===== src/rtl/ram_loader.sv =====
// Boot loader: packs a little-endian byte stream into WIDTH-bit words and
// writes them to consecutive RAM words. Optional trailing XOR checksum via RAM_LOADER_CHECKSUM_EN.
//
// state    | meaning
// S_IDLE   | waiting for start, outputs quiet
// S_HEADER | collecting the 4-byte word count
// S_DATA   | shifting bytes of the current word into wdata
// S_WRITE  | single enw cycle for the assembled word
// S_CHECK  | collecting the trailing checksum byte
// S_DONE   | load finished, done held until the next start
module ram_loader #(
  parameter int WIDTH = 32,
  parameter int DEPTH = 2048,
  parameter int BASE  = 0
) (
  input  logic             clock,
  input  logic             nreset,
  input  logic             start,
  input  logic [7:0]       byte_data,
  input  logic             byte_valid,
  output logic             byte_ready,
  output logic [WIDTH-1:0] address,
  output logic [WIDTH-1:0] wdata,
  output logic             enw,
  output logic             busy,
  output logic             done,
  output logic             error
);

  localparam int BPW = WIDTH / 8;

  typedef enum logic [2:0] {S_IDLE, S_HEADER, S_DATA, S_WRITE, S_CHECK, S_DONE} state_t;

  state_t      state, next_state;
  logic [23:0] hdr;
  logic [31:0] n_next;
  logic [31:0] word_n;
  logic [31:0] idx;
  logic [7:0]  byte_cnt;
  logic        wrote;
  logic        accept;
`ifdef RAM_LOADER_CHECKSUM_EN
  logic [7:0]  csum;
`endif

  assign byte_ready = (state == S_HEADER) || (state == S_DATA) || (state == S_CHECK);
  assign busy       = byte_ready || (state == S_WRITE);
  assign done       = (state == S_DONE);
  assign accept     = byte_valid && byte_ready;
  assign n_next     = {byte_data, hdr};

  always_ff @(posedge clock or negedge nreset) begin
    if (!nreset) state <= S_IDLE;
    else         state <= next_state;
  end

  always_comb begin
    next_state = state;
    case (state)
      S_IDLE:   if (start) next_state = S_HEADER;
      S_HEADER: if (accept && byte_cnt == 8'd3) begin
                  if (n_next == 32'd0 || n_next > 32'(DEPTH)) next_state = S_DONE;
                  else                                        next_state = S_DATA;
                end
      S_DATA:   if (accept && byte_cnt == 8'(BPW - 1)) next_state = S_WRITE;
      S_WRITE: begin
`ifdef RAM_LOADER_CHECKSUM_EN
        if (idx + 32'd1 < word_n) next_state = S_DATA;
        else                      next_state = S_CHECK;
`else
        if (idx + 32'd1 < word_n) next_state = S_DATA;
        else                      next_state = S_DONE;
`endif
      end
      S_CHECK:  if (accept) next_state = S_DONE;
      S_DONE:   if (start) next_state = S_HEADER;
      default:  next_state = S_IDLE;
    endcase
  end

  // Address advances only when the next word's first byte arrives, so the
  // RAM sees a stable address/data through enw and the cycle after it.
  always_ff @(posedge clock or negedge nreset) begin
    if (!nreset) begin
      hdr      <= '0;
      word_n   <= '0;
      idx      <= '0;
      byte_cnt <= '0;
      wrote    <= 1'b0;
      address  <= WIDTH'(BASE);
      wdata    <= '0;
      enw      <= 1'b0;
      error    <= 1'b0;
`ifdef RAM_LOADER_CHECKSUM_EN
      csum     <= '0;
`endif
    end else begin
      enw <= (next_state == S_WRITE);
      case (state)
        S_IDLE, S_DONE: if (start) begin
          byte_cnt <= '0;
          idx      <= '0;
          wrote    <= 1'b0;
          address  <= WIDTH'(BASE);
          wdata    <= '0;
          error    <= 1'b0;
`ifdef RAM_LOADER_CHECKSUM_EN
          csum     <= '0;
`endif
        end
        S_HEADER: if (accept) begin
          hdr <= n_next[31:8];
          if (byte_cnt == 8'd3) begin
            byte_cnt <= '0;
            word_n   <= n_next;
            if (n_next > 32'(DEPTH)) error <= 1'b1;
          end else begin
            byte_cnt <= byte_cnt + 8'd1;
          end
        end
        S_DATA: if (accept) begin
          wdata <= (wdata >> 8) | (WIDTH'(byte_data) << (WIDTH - 8));
          if (byte_cnt == 8'(BPW - 1)) byte_cnt <= '0;
          else                         byte_cnt <= byte_cnt + 8'd1;
          if (byte_cnt == 8'd0 && wrote) begin
            idx     <= idx + 32'd1;
            address <= address + WIDTH'(1);
          end
`ifdef RAM_LOADER_CHECKSUM_EN
          csum <= csum ^ byte_data;
`endif
        end
        S_WRITE: wrote <= 1'b1;
        S_CHECK: begin
`ifdef RAM_LOADER_CHECKSUM_EN
          if (accept && byte_data != csum) error <= 1'b1;
`endif
        end
        default: ;
      endcase
    end
  end

endmodule


===== config.mk =====
export PLATFORM = ihp-sg13g2
export DESIGN_NAME = ram_loader
export DESIGN_NICKNAME = d
export VERILOG_FILES = /design/src/rtl/ram_loader.sv
export SDC_FILE = /design/constraint.sdc
export NUM_CORES = 1
export LEC_CHECK = 0
export ABC_AREA = 1
export ABC_CLOCK_PERIOD_IN_PS = 3400
export BUFFER_PORTS_ARGS = -buffer_cell sg13g2_buf_2
export CAP_MARGIN = 20
export CORE_ASPECT_RATIO = 1.2
export CORE_MARGIN = 24
export CORE_UTILIZATION = 35
export CTS_CLUSTER_DIAMETER = 60
export DETAILED_ROUTE_END_ITERATION = 8
export GPL_TIMING_DRIVEN = 0
export PLACE_DENSITY = 0.51
export SYNTH_ARGS = -nofsm -noshare
export SYNTH_HDL_FRONTEND = slang
export SYNTH_SLANG_ARGS = --single-unit

===== constraint.sdc =====
create_clock -name clock -period 3.4 [get_ports clock]
set_input_delay 0.34 -clock clock [delete_from_list [all_inputs] [get_ports clock]]
set_output_delay 0.34 -clock clock [all_outputs]
set_load 0.01 [all_outputs]

==> summary.log, run 1 <==
INFO  outcome        status=complete, but fails checks
INFO  outcome        failed_checks=fanout limit
INFO  route          ant_nets=0
INFO  sta            worst_hold_slack=0.179ns
INFO  final_layout   finish.net_count=1203
INFO  route          drcViolationCount=0
INFO  clock_tree     insertion_delay=0.37ns
INFO  synth          avgSynthCellArea=15.1um2
INFO  hold_path      worst_hold_path_type=input port to register
INFO  pwr            share_clk_of_total_power=0.326
INFO  pwr            power.switching_fraction=0.224
INFO  final_layout   layout-drive-gt1-share=0.141
INFO  floorplanning  die_area=0.0651mm2
INFO  worst_setup_path critical-path-max-stage-delay=0.24ns
INFO  floorplanning  start_util=0.356
INFO  sta            fin_crit_sh=0.888
INFO  final_layout   antenna_cells=0
INFO  worst_setup_path crit_top_cell=sg13g2_nor3_2
INFO  synth          post-synth-top-area-fraction=0.543
INFO  synth          proportion_of_synthesized_chip_area_in_sequential_cells=0.543
INFO  floorplanning  die_y_extent=275um
INFO  final_layout   fin_util=0.421
INFO  synth          syn_area=0.0150mm2
INFO  floorplanning  row_count=59
INFO  sta            max-slew-margin-rel=0.852
INFO  worst_setup_path crit_type=register to register
INFO  worst_setup_path crit_family=simple AND/OR/NAND/NOR gates
INFO  global_routing grt.total_usage=0.0657
INFO  pwr            register_share_of_total_power=0.527
INFO  sta            max_freq=331MHz
INFO  sta            finalHoldViolCount=0
INFO  route          dr_total_vias=6963
INFO  sta            fanout_violations=1
INFO  route          drt_first_iter_violations=275
INFO  clock_tree     cts-buffers-inserted=49
INFO  clock_tree     maximum_root_to_sink_buffer_count=3
INFO  global_routing number_of_global_route_vias_before_repair=7327
INFO  placement      globalplace.congestion=0.509
INFO  synth          yosysUniqueCellTypes=30
INFO  sta            worst-slew-pin-transition=0.370ns
INFO  synth          synth.largest_area_cell=sg13g2_dfrbpq_1
INFO  synth          yosys_warnings=1
INFO  floorplanning  io_pins=81
INFO  pwr            combPwrFrac=0.148
INFO  route          vias_per_cell=5.83
INFO  pwr            max-vdd-ir-drop=4.26mV
INFO  worst_setup_path cp_cell_sequence=buf_8, nand2_2, nor3_2, nand4_1, nor3_2, nand4_1, nor3_2, nand4_1, nor3_2, nand3_1, nor3_2, nand3_1, nor2_2, nand3_1, nand2_1, nand2_1, nand2_2, nor2b_2, nand3_1, nand2_1, nand2_2, nand2_2
INFO  worst_setup_path cp_max_fo=7
INFO  pwr            leakagePower=1610nW
INFO  worst_setup_path arrival_time_of_the_worst_setup_path=3.27ns
INFO  worst_setup_path critical_path.startpoint_type=register
INFO  route          wl=31.8mm
INFO  global_routing global_route_wire_length_before_repair=49.4mm
INFO  placement      buffer_ports.inserted=79
INFO  final_layout   final_cell_mix=sg13g2_nand2_1, sg13g2_dfrbpq_1, sg13g2_inv_1
INFO  synth          synth.area.top_cells=sg13g2_dfrbpq_1, sg13g2_nand2_1, sg13g2_o21ai_1
INFO  synth          mapped_nets=1007
INFO  floorplanning  tapcell.inserted=0
INFO  pwr            switchingPower=1.42mW
INFO  placement      dp_hpwl=24.6mm
INFO  sta            fin_worst_setup_slack=0.382ns
INFO  floorplanning  die_w=237um
INFO  sta            tns=0ns
INFO  global_routing grt_start_max_net_pins=17
INFO  sta            grt_setup_unrepaired=false
INFO  route          wire_per_inst=26.6um
INFO  synth          post_synth_inst_count=995
INFO  clock_tree     htree_num_levels=5
INFO  flow_run       maxCapViolations=0
INFO  synth          synth_top_flop_cell=sg13g2_dfrbpq_1
INFO  sta            finalClockSkew=0.00542ns
INFO  floorplanning  core_region_area=0.0421mm2
INFO  worst_setup_path worstPathRequired=3.65ns
INFO  synth          yosys_register_bits=166
INFO  final_layout   mostFrequentLayoutCell=sg13g2_nand2_1
INFO  global_routing grt_overflow_total=0
INFO  sta            clock_period_minus_worst_slack=3.02ns
INFO  worst_setup_path total_buffers_and_inverters_traversed_by_the_critical_path=1
INFO  pwr            cellPowerDensity=356mW/mm2
INFO  sta            slew_violations=0
INFO  worst_setup_path worst_setup_path_end_kind=register
INFO  clock_tree     cts.reportedPaths.clkPinSlew=0.03ns
INFO  global_routing grt_antenna_before_repair=0
INFO  clock_tree     clock_root_cell=sg13g2_buf_8
INFO  placement      pre_cts_ws=0.301ns
INFO  pwr            power_report.internal_total=4.89mW
INFO  final_layout   syn_to_final_growth=18.2%
INFO  sta            setup_viol_count_final=0
INFO  worst_setup_path slowest_stage=sg13g2_nand3_1
INFO  clock_tree     tritoncts=built
INFO  clock_tree     clk_sinks=166
INFO  route          drt-pass1-iter-count=4
## worst reg2reg max path: cells and delay by family (launching register included)
family | cells | stage delay [ns]
and+or+nand+nor | 21 | 2.62
DFF | 1 | 0.19
buffers and inverters | 1 | 0.09
## final timing paths
| path | start | end | slack [ns] | depth (start not counted) |
|---|---|---|---|---|
| worst max-delay path | idx[0]$_DFFE_PN0P_ | state[2]$_DFF_PN0_ | 0.38 | 22 |
| worst min register to register | idx[20]$_DFFE_PN0P_ | idx[20]$_DFFE_PN0P_ | 0.29 | 2 |
| min in group asynchronous | nreset | byte_cnt[6]$_DFFE_PN0P_ | 0.43 | 2 |
| worst min-delay path | byte_data[7] | word_n[31]$_DFFE_PN0P_ | 0.18 | 3 |
| max in group asynchronous | nreset | idx[1]$_DFFE_PN0P_ | 2.36 | 4 |
| worst max register to register | idx[0]$_DFFE_PN0P_ | state[2]$_DFF_PN0_ | 0.38 | 22 |
## through the flow
stage          cell area, um2  instances  total power, mW
3_3_place_gp            15700       1074             4.24
2_1_floorplan           15000        995             3.90
4_1_cts                 17700       1193             6.36
5_1_grt                 17700       1195             6.60
6_report                17700       1195             6.31
3_5_place_dp            16200       1138             4.29
## metal layers
layer	GRT usage	vias to the layer above	wire length, um
Metal2	0.154	3105	16600
Metal5	0	-	0
Metal3	0.111	85	14700
Metal1	-	3773	-
Metal4	0.00138	0	531
## synth_stat cells, types with 4 or more instances
master           number
sg13g2_nor2_1        92
sg13g2_nor3_1        18
sg13g2_o21ai_1      127
sg13g2_nor2_2         9
sg13g2_nor4_1         8
sg13g2_dfrbpq_1     166
sg13g2_buf_1         38
sg13g2_a22oi_1        8
sg13g2_nor2b_1        6
sg13g2_nand4_1       13
sg13g2_and3_1         4
sg13g2_nand3_1       65
sg13g2_nor3_2         7
sg13g2_or2_1          4
sg13g2_nand2_2       18
sg13g2_nand2b_1       8
sg13g2_xnor2_1        8
sg13g2_xor2_1         5
sg13g2_a221oi_1       6
sg13g2_mux2_1         7
sg13g2_inv_1        145
sg13g2_a21oi_1       53
sg13g2_nand2_1      167
## power by group through the flow
| stage | Clock, mW | Combinational [mW] | Sequential, mW |
|---|---|---|---|
| floorplan | 0 | 0.600 | 3.30 |
| global placement | 0 | 0.875 | 3.36 |
| detailed placement | 0 | 0.945 | 3.35 |
| CTS | 2.08 | 0.952 | 3.33 |
| global route | 2.17 | 1.07 | 3.36 |
| finish | 2.05 | 0.932 | 3.32 |
## sequential cells by signal, summed over array words and instances (netlist names)
signal and count:
address 32, idx 32, wdata 32, word_n 32, hdr 24, byte_cnt 8
state 3, enw 1, error 1, wrote 1
## what timing repair did
action | CTS | global route
resized for setup | 0 | 0
setup endpoints to repair | 0 | 3
hold buffers | 0 | 0
setup buffers | 0 | 2
## final cells by class
cell class,count,area [um2]
multi-input combinational,643,5730
buffer,40,323
timing repair buffer,145,1200
fill,2642,24400
inverter,146,797
clock inverter,6,32.7
clock buffer,49,1500
sequential,166,8130
## logic make-up after synthesis
group                     after synthesis  synth area share
xor gates and xnor gates               13            0.0126
muxes                                   7           0.00848
AOI/OAI and AO/OA                     197             0.123
and+or+nand+nor                       426             0.238
DFF                                   166             0.543
buffers and inverters                 186            0.0747
Power figures use the tool's default switching activity.
==> run 2, diff against run 1 <==
--- a/config.mk
+++ b/config.mk
@@ -5,7 +5,6 @@
 export SDC_FILE = /design/constraint.sdc
 export NUM_CORES = 1
 export LEC_CHECK = 0
-export ABC_AREA = 1
 export ABC_CLOCK_PERIOD_IN_PS = 3400
 export BUFFER_PORTS_ARGS = -buffer_cell sg13g2_buf_2
 export CAP_MARGIN = 20
@@ -15,7 +14,7 @@
 export CTS_CLUSTER_DIAMETER = 60
 export DETAILED_ROUTE_END_ITERATION = 8
 export GPL_TIMING_DRIVEN = 0
-export PLACE_DENSITY = 0.51
+export PLACE_DENSITY = 0.5
 export SYNTH_ARGS = -nofsm -noshare
 export SYNTH_HDL_FRONTEND = slang
 export SYNTH_SLANG_ARGS = --single-unit
==> run 2 against run 1 <==
Compared with the run above:
- the flow still finishes with violations (fanout limit)
- total power rose by 13%
- hold slack got worse by 0.021 ns
- clock power barely moved
- critical path depth fell by 10
- worst setup slack improved by 0.40 ns
- design area rose by 13%
- sequential share of layout area fell by 5.3 points
- final cell count rose by 10%
- largest power group unchanged
==> summary.log, run 2 <==
INFO  sta            max_freq=382MHz [+15%]
INFO  worst_setup_path crit_type=register to register
INFO  synth          most_frequently_used_cell_type_in_the_post_synthesis_netlist=sg13g2_dfrbpq_1
INFO  pwr            cellPowerDensity=355mW/mm2 [-0.24%]
INFO  synth          syn_area=0.0171mm2 [+14%]
INFO  worst_setup_path ff2ff_setup_slack=0.79ns [+0.40 ns]
INFO  sta            max-slew-margin-rel=0.831 [-0.0218]
INFO  clock_tree     cts_setup_buffers=0 [unchanged]
INFO  synth          synth_commonest_cells=sg13g2_dfrbpq_1, sg13g2_nand2_1, sg13g2_o21ai_1
INFO  synth          mapped_nets=1108 [+10%]
INFO  synth          post-synth-top-area-fraction=0.474 [-0.0685]
INFO  placement      pre_cts_ws=0.845ns [+0.544 ns]
INFO  clock_tree     cts-hold-fix-buffers=0 [unchanged]
INFO  synth          proportion_of_synthesized_chip_area_in_sequential_cells=0.474 [-0.0685]
INFO  sta            tns=0ns [unchanged]
INFO  synth          synth_comb_area_leader=simple AND/OR/NAND/NOR gates
INFO  sta            fanout_violations=1 [unchanged]
INFO  pwr            leakagePower=1840nW [+14%]
INFO  synth          yosys_warnings=1 [unchanged]
INFO  pwr            max-vdd-ir-drop=11.8mV [+180%]
INFO  worst_setup_path crit_top_cell=sg13g2_buf_1
INFO  synth          synth_compound_area_frac=0.138 [+0.0147]
INFO  route          wire_per_inst=32.5um [+22%]
INFO  global_routing global_route_wire_length_before_repair=64.0mm [+29%]
INFO  worst_setup_path cp_cell_sequence=buf_1, buf_1, nand2b_1, nor2_1, a21oi_1, or2_1, buf_1, nor2_1, buf_1, buf_1, nand4_1, o21ai_1
INFO  route          dr_total_vias=8550 [+23%]
INFO  sta            fin_crit_sh=0.769 [-0.119]
INFO  sta            worst-slew-pin-transition=0.425ns [+0.0547 ns]
INFO  sta            slew_violations=0 [unchanged]
INFO  synth          post_synth_xor_area_fraction=0.0322 [+0.0196]
INFO  synth          yosysUniqueCellTypes=32 [+6.7%]
INFO  clock_tree     clock_root_cell=sg13g2_buf_8
INFO  flow_run       maxCapViolations=0 [unchanged]
INFO  clock_tree     htree_num_levels=5 [unchanged]
INFO  sta            grt_setup_unrepaired=false
INFO  final_layout   layout-drive-gt1-share=0.125 [-0.0158]
INFO  worst_setup_path r2r-start=state[1]$_DFF_PN0_
INFO  placement      globalplace.congestion=0.494 [-2.9%]
INFO  route          drt-pass1-iter-count=4 [unchanged]
INFO  final_layout   finish.net_count=1322 [+9.9%]
INFO  sta            fin_worst_setup_slack=0.785ns [+0.403 ns]
INFO  floorplanning  core_region_area=0.0480mm2 [+14%]
INFO  global_routing grt_start_max_net_pins=17 [unchanged]
INFO  floorplanning  row_count=63 [+6.8%]
INFO  final_layout   num-fill-cells=3040 [+15%]
INFO  synth          synth.area.top_cells=sg13g2_dfrbpq_1, sg13g2_o21ai_1, sg13g2_nand2_1
INFO  worst_setup_path cp_max_fo=8 [+1]
INFO  global_routing grt.total_usage=0.0778 [+0.0121]
INFO  floorplanning  die_w=250um [+5.6%]
INFO  global_routing grt_overflow_total=0 [unchanged]
INFO  final_layout   seq_area=0.00813mm2 [unchanged]
INFO  worst_setup_path critical_path.startpoint_type=register
INFO  synth          post_synth_inst_count=1096 [+10%]
INFO  synth          synth-simple-area-share=0.242 [+0.00349]
INFO  pwr            power_report.internal_total=5.33mW [+8.9%]
INFO  pwr            switchingPower=1.78mW [+26%]
INFO  worst_setup_path crit_family=simple AND/OR/NAND/NOR gates
INFO  synth          muxShareOfSynthArea=0.0561 [+0.0476]
INFO  worst_setup_path slowest_stage=sg13g2_nor2_1
INFO  final_layout   multiInputGateArea=0.00802mm2 [+40%]
INFO  pwr            power.switching_fraction=0.250 [+0.0259]
INFO  clock_tree     tritoncts=built
INFO  synth          yosys_register_bits=166 [unchanged]
INFO  clock_tree     maximum_root_to_sink_buffer_count=3 [unchanged]
INFO  worst_setup_path worstPathRequired=3.64ns [about the same]
INFO  route          drt_first_iter_violations=472 [+72%]
INFO  hold_path      hold_path.startpoint=byte_data[1]
INFO  pwr            combPwrFrac=0.186 [+0.038]
INFO  synth          avgSynthCellArea=15.6um2 [+3.9%]
INFO  pwr            register_share_of_total_power=0.523 [-0.004]
INFO  floorplanning  start_util=0.357 [+0.000995]
INFO  sta            setup_viol_count_final=0 [unchanged]
INFO  clock_tree     ctsResizeCount=0 [unchanged]
INFO  worst_setup_path total_buffers_and_inverters_traversed_by_the_critical_path=5 [+4]
INFO  final_layout   final_cell_mix=sg13g2_dfrbpq_1, sg13g2_buf_1, sg13g2_nand2_1
INFO  hold_path      worst_hold_path_type=input port to register
INFO  final_layout   antenna_cells=0 [unchanged]
INFO  route          vias_per_cell=6.51 [+12%]
INFO  pwr            share_clk_of_total_power=0.291 [-0.035]
INFO  clock_tree     insertion_delay=0.38ns [about the same]
INFO  synth          synth.largest_area_cell=sg13g2_dfrbpq_1
INFO  route          drcViolationCount=0 [unchanged]
INFO  floorplanning  die_area=0.0726mm2 [+12%]
INFO  sta            finalClockSkew=0.00747ns [+0.00205 ns]
INFO  route          wl=42.6mm [+34%]
INFO  sta            finalHoldViolCount=0 [unchanged]
INFO  clock_tree     clk_sinks=166 [unchanged]
INFO  clock_tree     cts-buffers-inserted=49 [unchanged]
INFO  outcome        failed_checks=fanout limit
INFO  worst_setup_path critPathLaunch=state[1]$_DFF_PN0_
INFO  clock_tree     cts.reportedPaths.clkPinSlew=0.03ns [about the same]
INFO  worst_setup_path worst_setup_path_end_kind=register
INFO  worst_setup_path critical-path-max-stage-delay=0.36ns [+0.12 ns]
INFO  sta            clock_period_minus_worst_slack=2.61ns [-0.403 ns]
INFO  hold_path      hold-path-cell-count=3 [unchanged]
INFO  synth          synth_top_flop_cell=sg13g2_dfrbpq_1
INFO  worst_setup_path arrival_time_of_the_worst_setup_path=2.85ns [-0.42 ns]
INFO  floorplanning  tapcell.inserted=0 [unchanged]
INFO  global_routing number_of_global_route_vias_before_repair=8787 [+20%]
INFO  placement      buffer_ports.inserted=80 [+1.3%]
INFO  final_layout   syn_to_final_growth=16.7%
INFO  worst_setup_path worstReg2RegEnd=idx[2]$_DFFE_PN0P_
INFO  route          ant_nets=0 [unchanged]
INFO  floorplanning  die_y_extent=290um [+5.8%]
INFO  hold_path      min_to=word_n[25]$_DFFE_PN0P_
INFO  final_layout   mostFrequentLayoutCell=sg13g2_dfrbpq_1
INFO  placement      dp_hpwl=33.0mm [+34%]
INFO  worst_setup_path timing.reg2reg.worst_path_depth=12 [-45%]
INFO  outcome        status=complete, but fails checks
INFO  global_routing grt_antenna_before_repair=0 [unchanged]
INFO  floorplanning  io_pins=81 [unchanged]
## run 2: cell types whose count changed after synthesis, sizes merged, moves of 17 or more
| cell | previous run | this run |
|---|---|---|
| nand3 | 65 | 37 |
| a21o | 3 | 25 |
| inv | 146 | 40 |
| buf | 40 | 95 |
| nand4 | 13 | 30 |
| nor2 | 101 | 77 |
| nand2b | 8 | 34 |
| mux2 | 7 | 53 |
| o21ai | 127 | 147 |
| nand2 | 185 | 150 |
| nor4 | 8 | 26 |
## run 2: power by group through the flow
stage	Clock, mW	Sequential [mW]	Combinational [mW]
after global routing	2.18	3.78	1.48
after CTS	2.09	3.73	1.34
after global placement	0	3.76	1.25
after detailed placement	0	3.74	1.33
after floorplan	0	3.62	0.808
final	2.07	3.71	1.32
## run 2: metrics by stage
step / cell area [um2] / cells / hold WS (ns) / total power [mW] / util
2_1_floorplan: 17100 / 1096 / 0.272 / 4.42 / -
3_3_place_gp: 17900 / 1176 / 0.271 / 5.01 / 0.372
5_1_grt: 20000 / 1314 / 0.130 / 7.44 / 0.417
3_5_place_dp: 18500 / 1259 / 0.277 / 5.07 / 0.385
4_1_cts: 20000 / 1314 / 0.136 / 7.15 / 0.417
6_report: 20000 / 1314 / 0.158 / 7.11 / 0.417
## run 2: worst max-delay path by stage
stage / to / slack, ns / cells after the start
after global routing: state[0]$_DFF_PN0_ / 0.50 / 13
after CTS: state[2]$_DFF_PN0_ / 0.79 / 13
final: idx[2]$_DFFE_PN0P_ / 0.79 / 12
after floorplan: state[1]$_DFF_PN0_ / 1.65 / 11
after global placement: wdata[9]$_DFFE_PN0P_ / 0.50 / 1
after detailed placement: state[0]$_DFF_PN0_ / 0.84 / 13
## run 2: layer usage
| layer | global-route usage | vias to the layer above | wire length, um |
|---|---|---|---|
| Metal5 | 0 | - | 2 |
| Metal4 | 0.00142 | 2 | 949 |
| Metal3 | 0.127 | 113 | 19300 |
| Metal2 | 0.189 | 4061 | 22400 |
| Metal1 | - | 4374 | - |
## run 2: area by class of cell
| type | count | share of cell area |
|---|---|---|
| sequential | 166 | 0.406 |
| multi-input combinational | 795 | 0.401 |
| clock buffer | 49 | 0.0752 |
| timing repair buffer | 163 | 0.0664 |
| buffer | 95 | 0.0386 |
| inverter | 40 | 0.0109 |
| clock inverter | 6 | 0.00163 |
## run 2: logic make-up (layout without fill, tap and decap cells)
kind of cell | Yosys count | in the layout
and+or+nand+nor | 461 | 461
AOI/OAI and AO/OA | 243 | 243
xor gates and xnor gates | 38 | 38
buffers and inverters | 135 | 353
DFF | 166 | 166
muxes | 53 | 53
## run 2: worst min-delay path: stages
cell and delay [ns]:
sg13g2_buf_2 0.08, sg13g2_nand2_1 0.04, sg13g2_o21ai_1 0.04
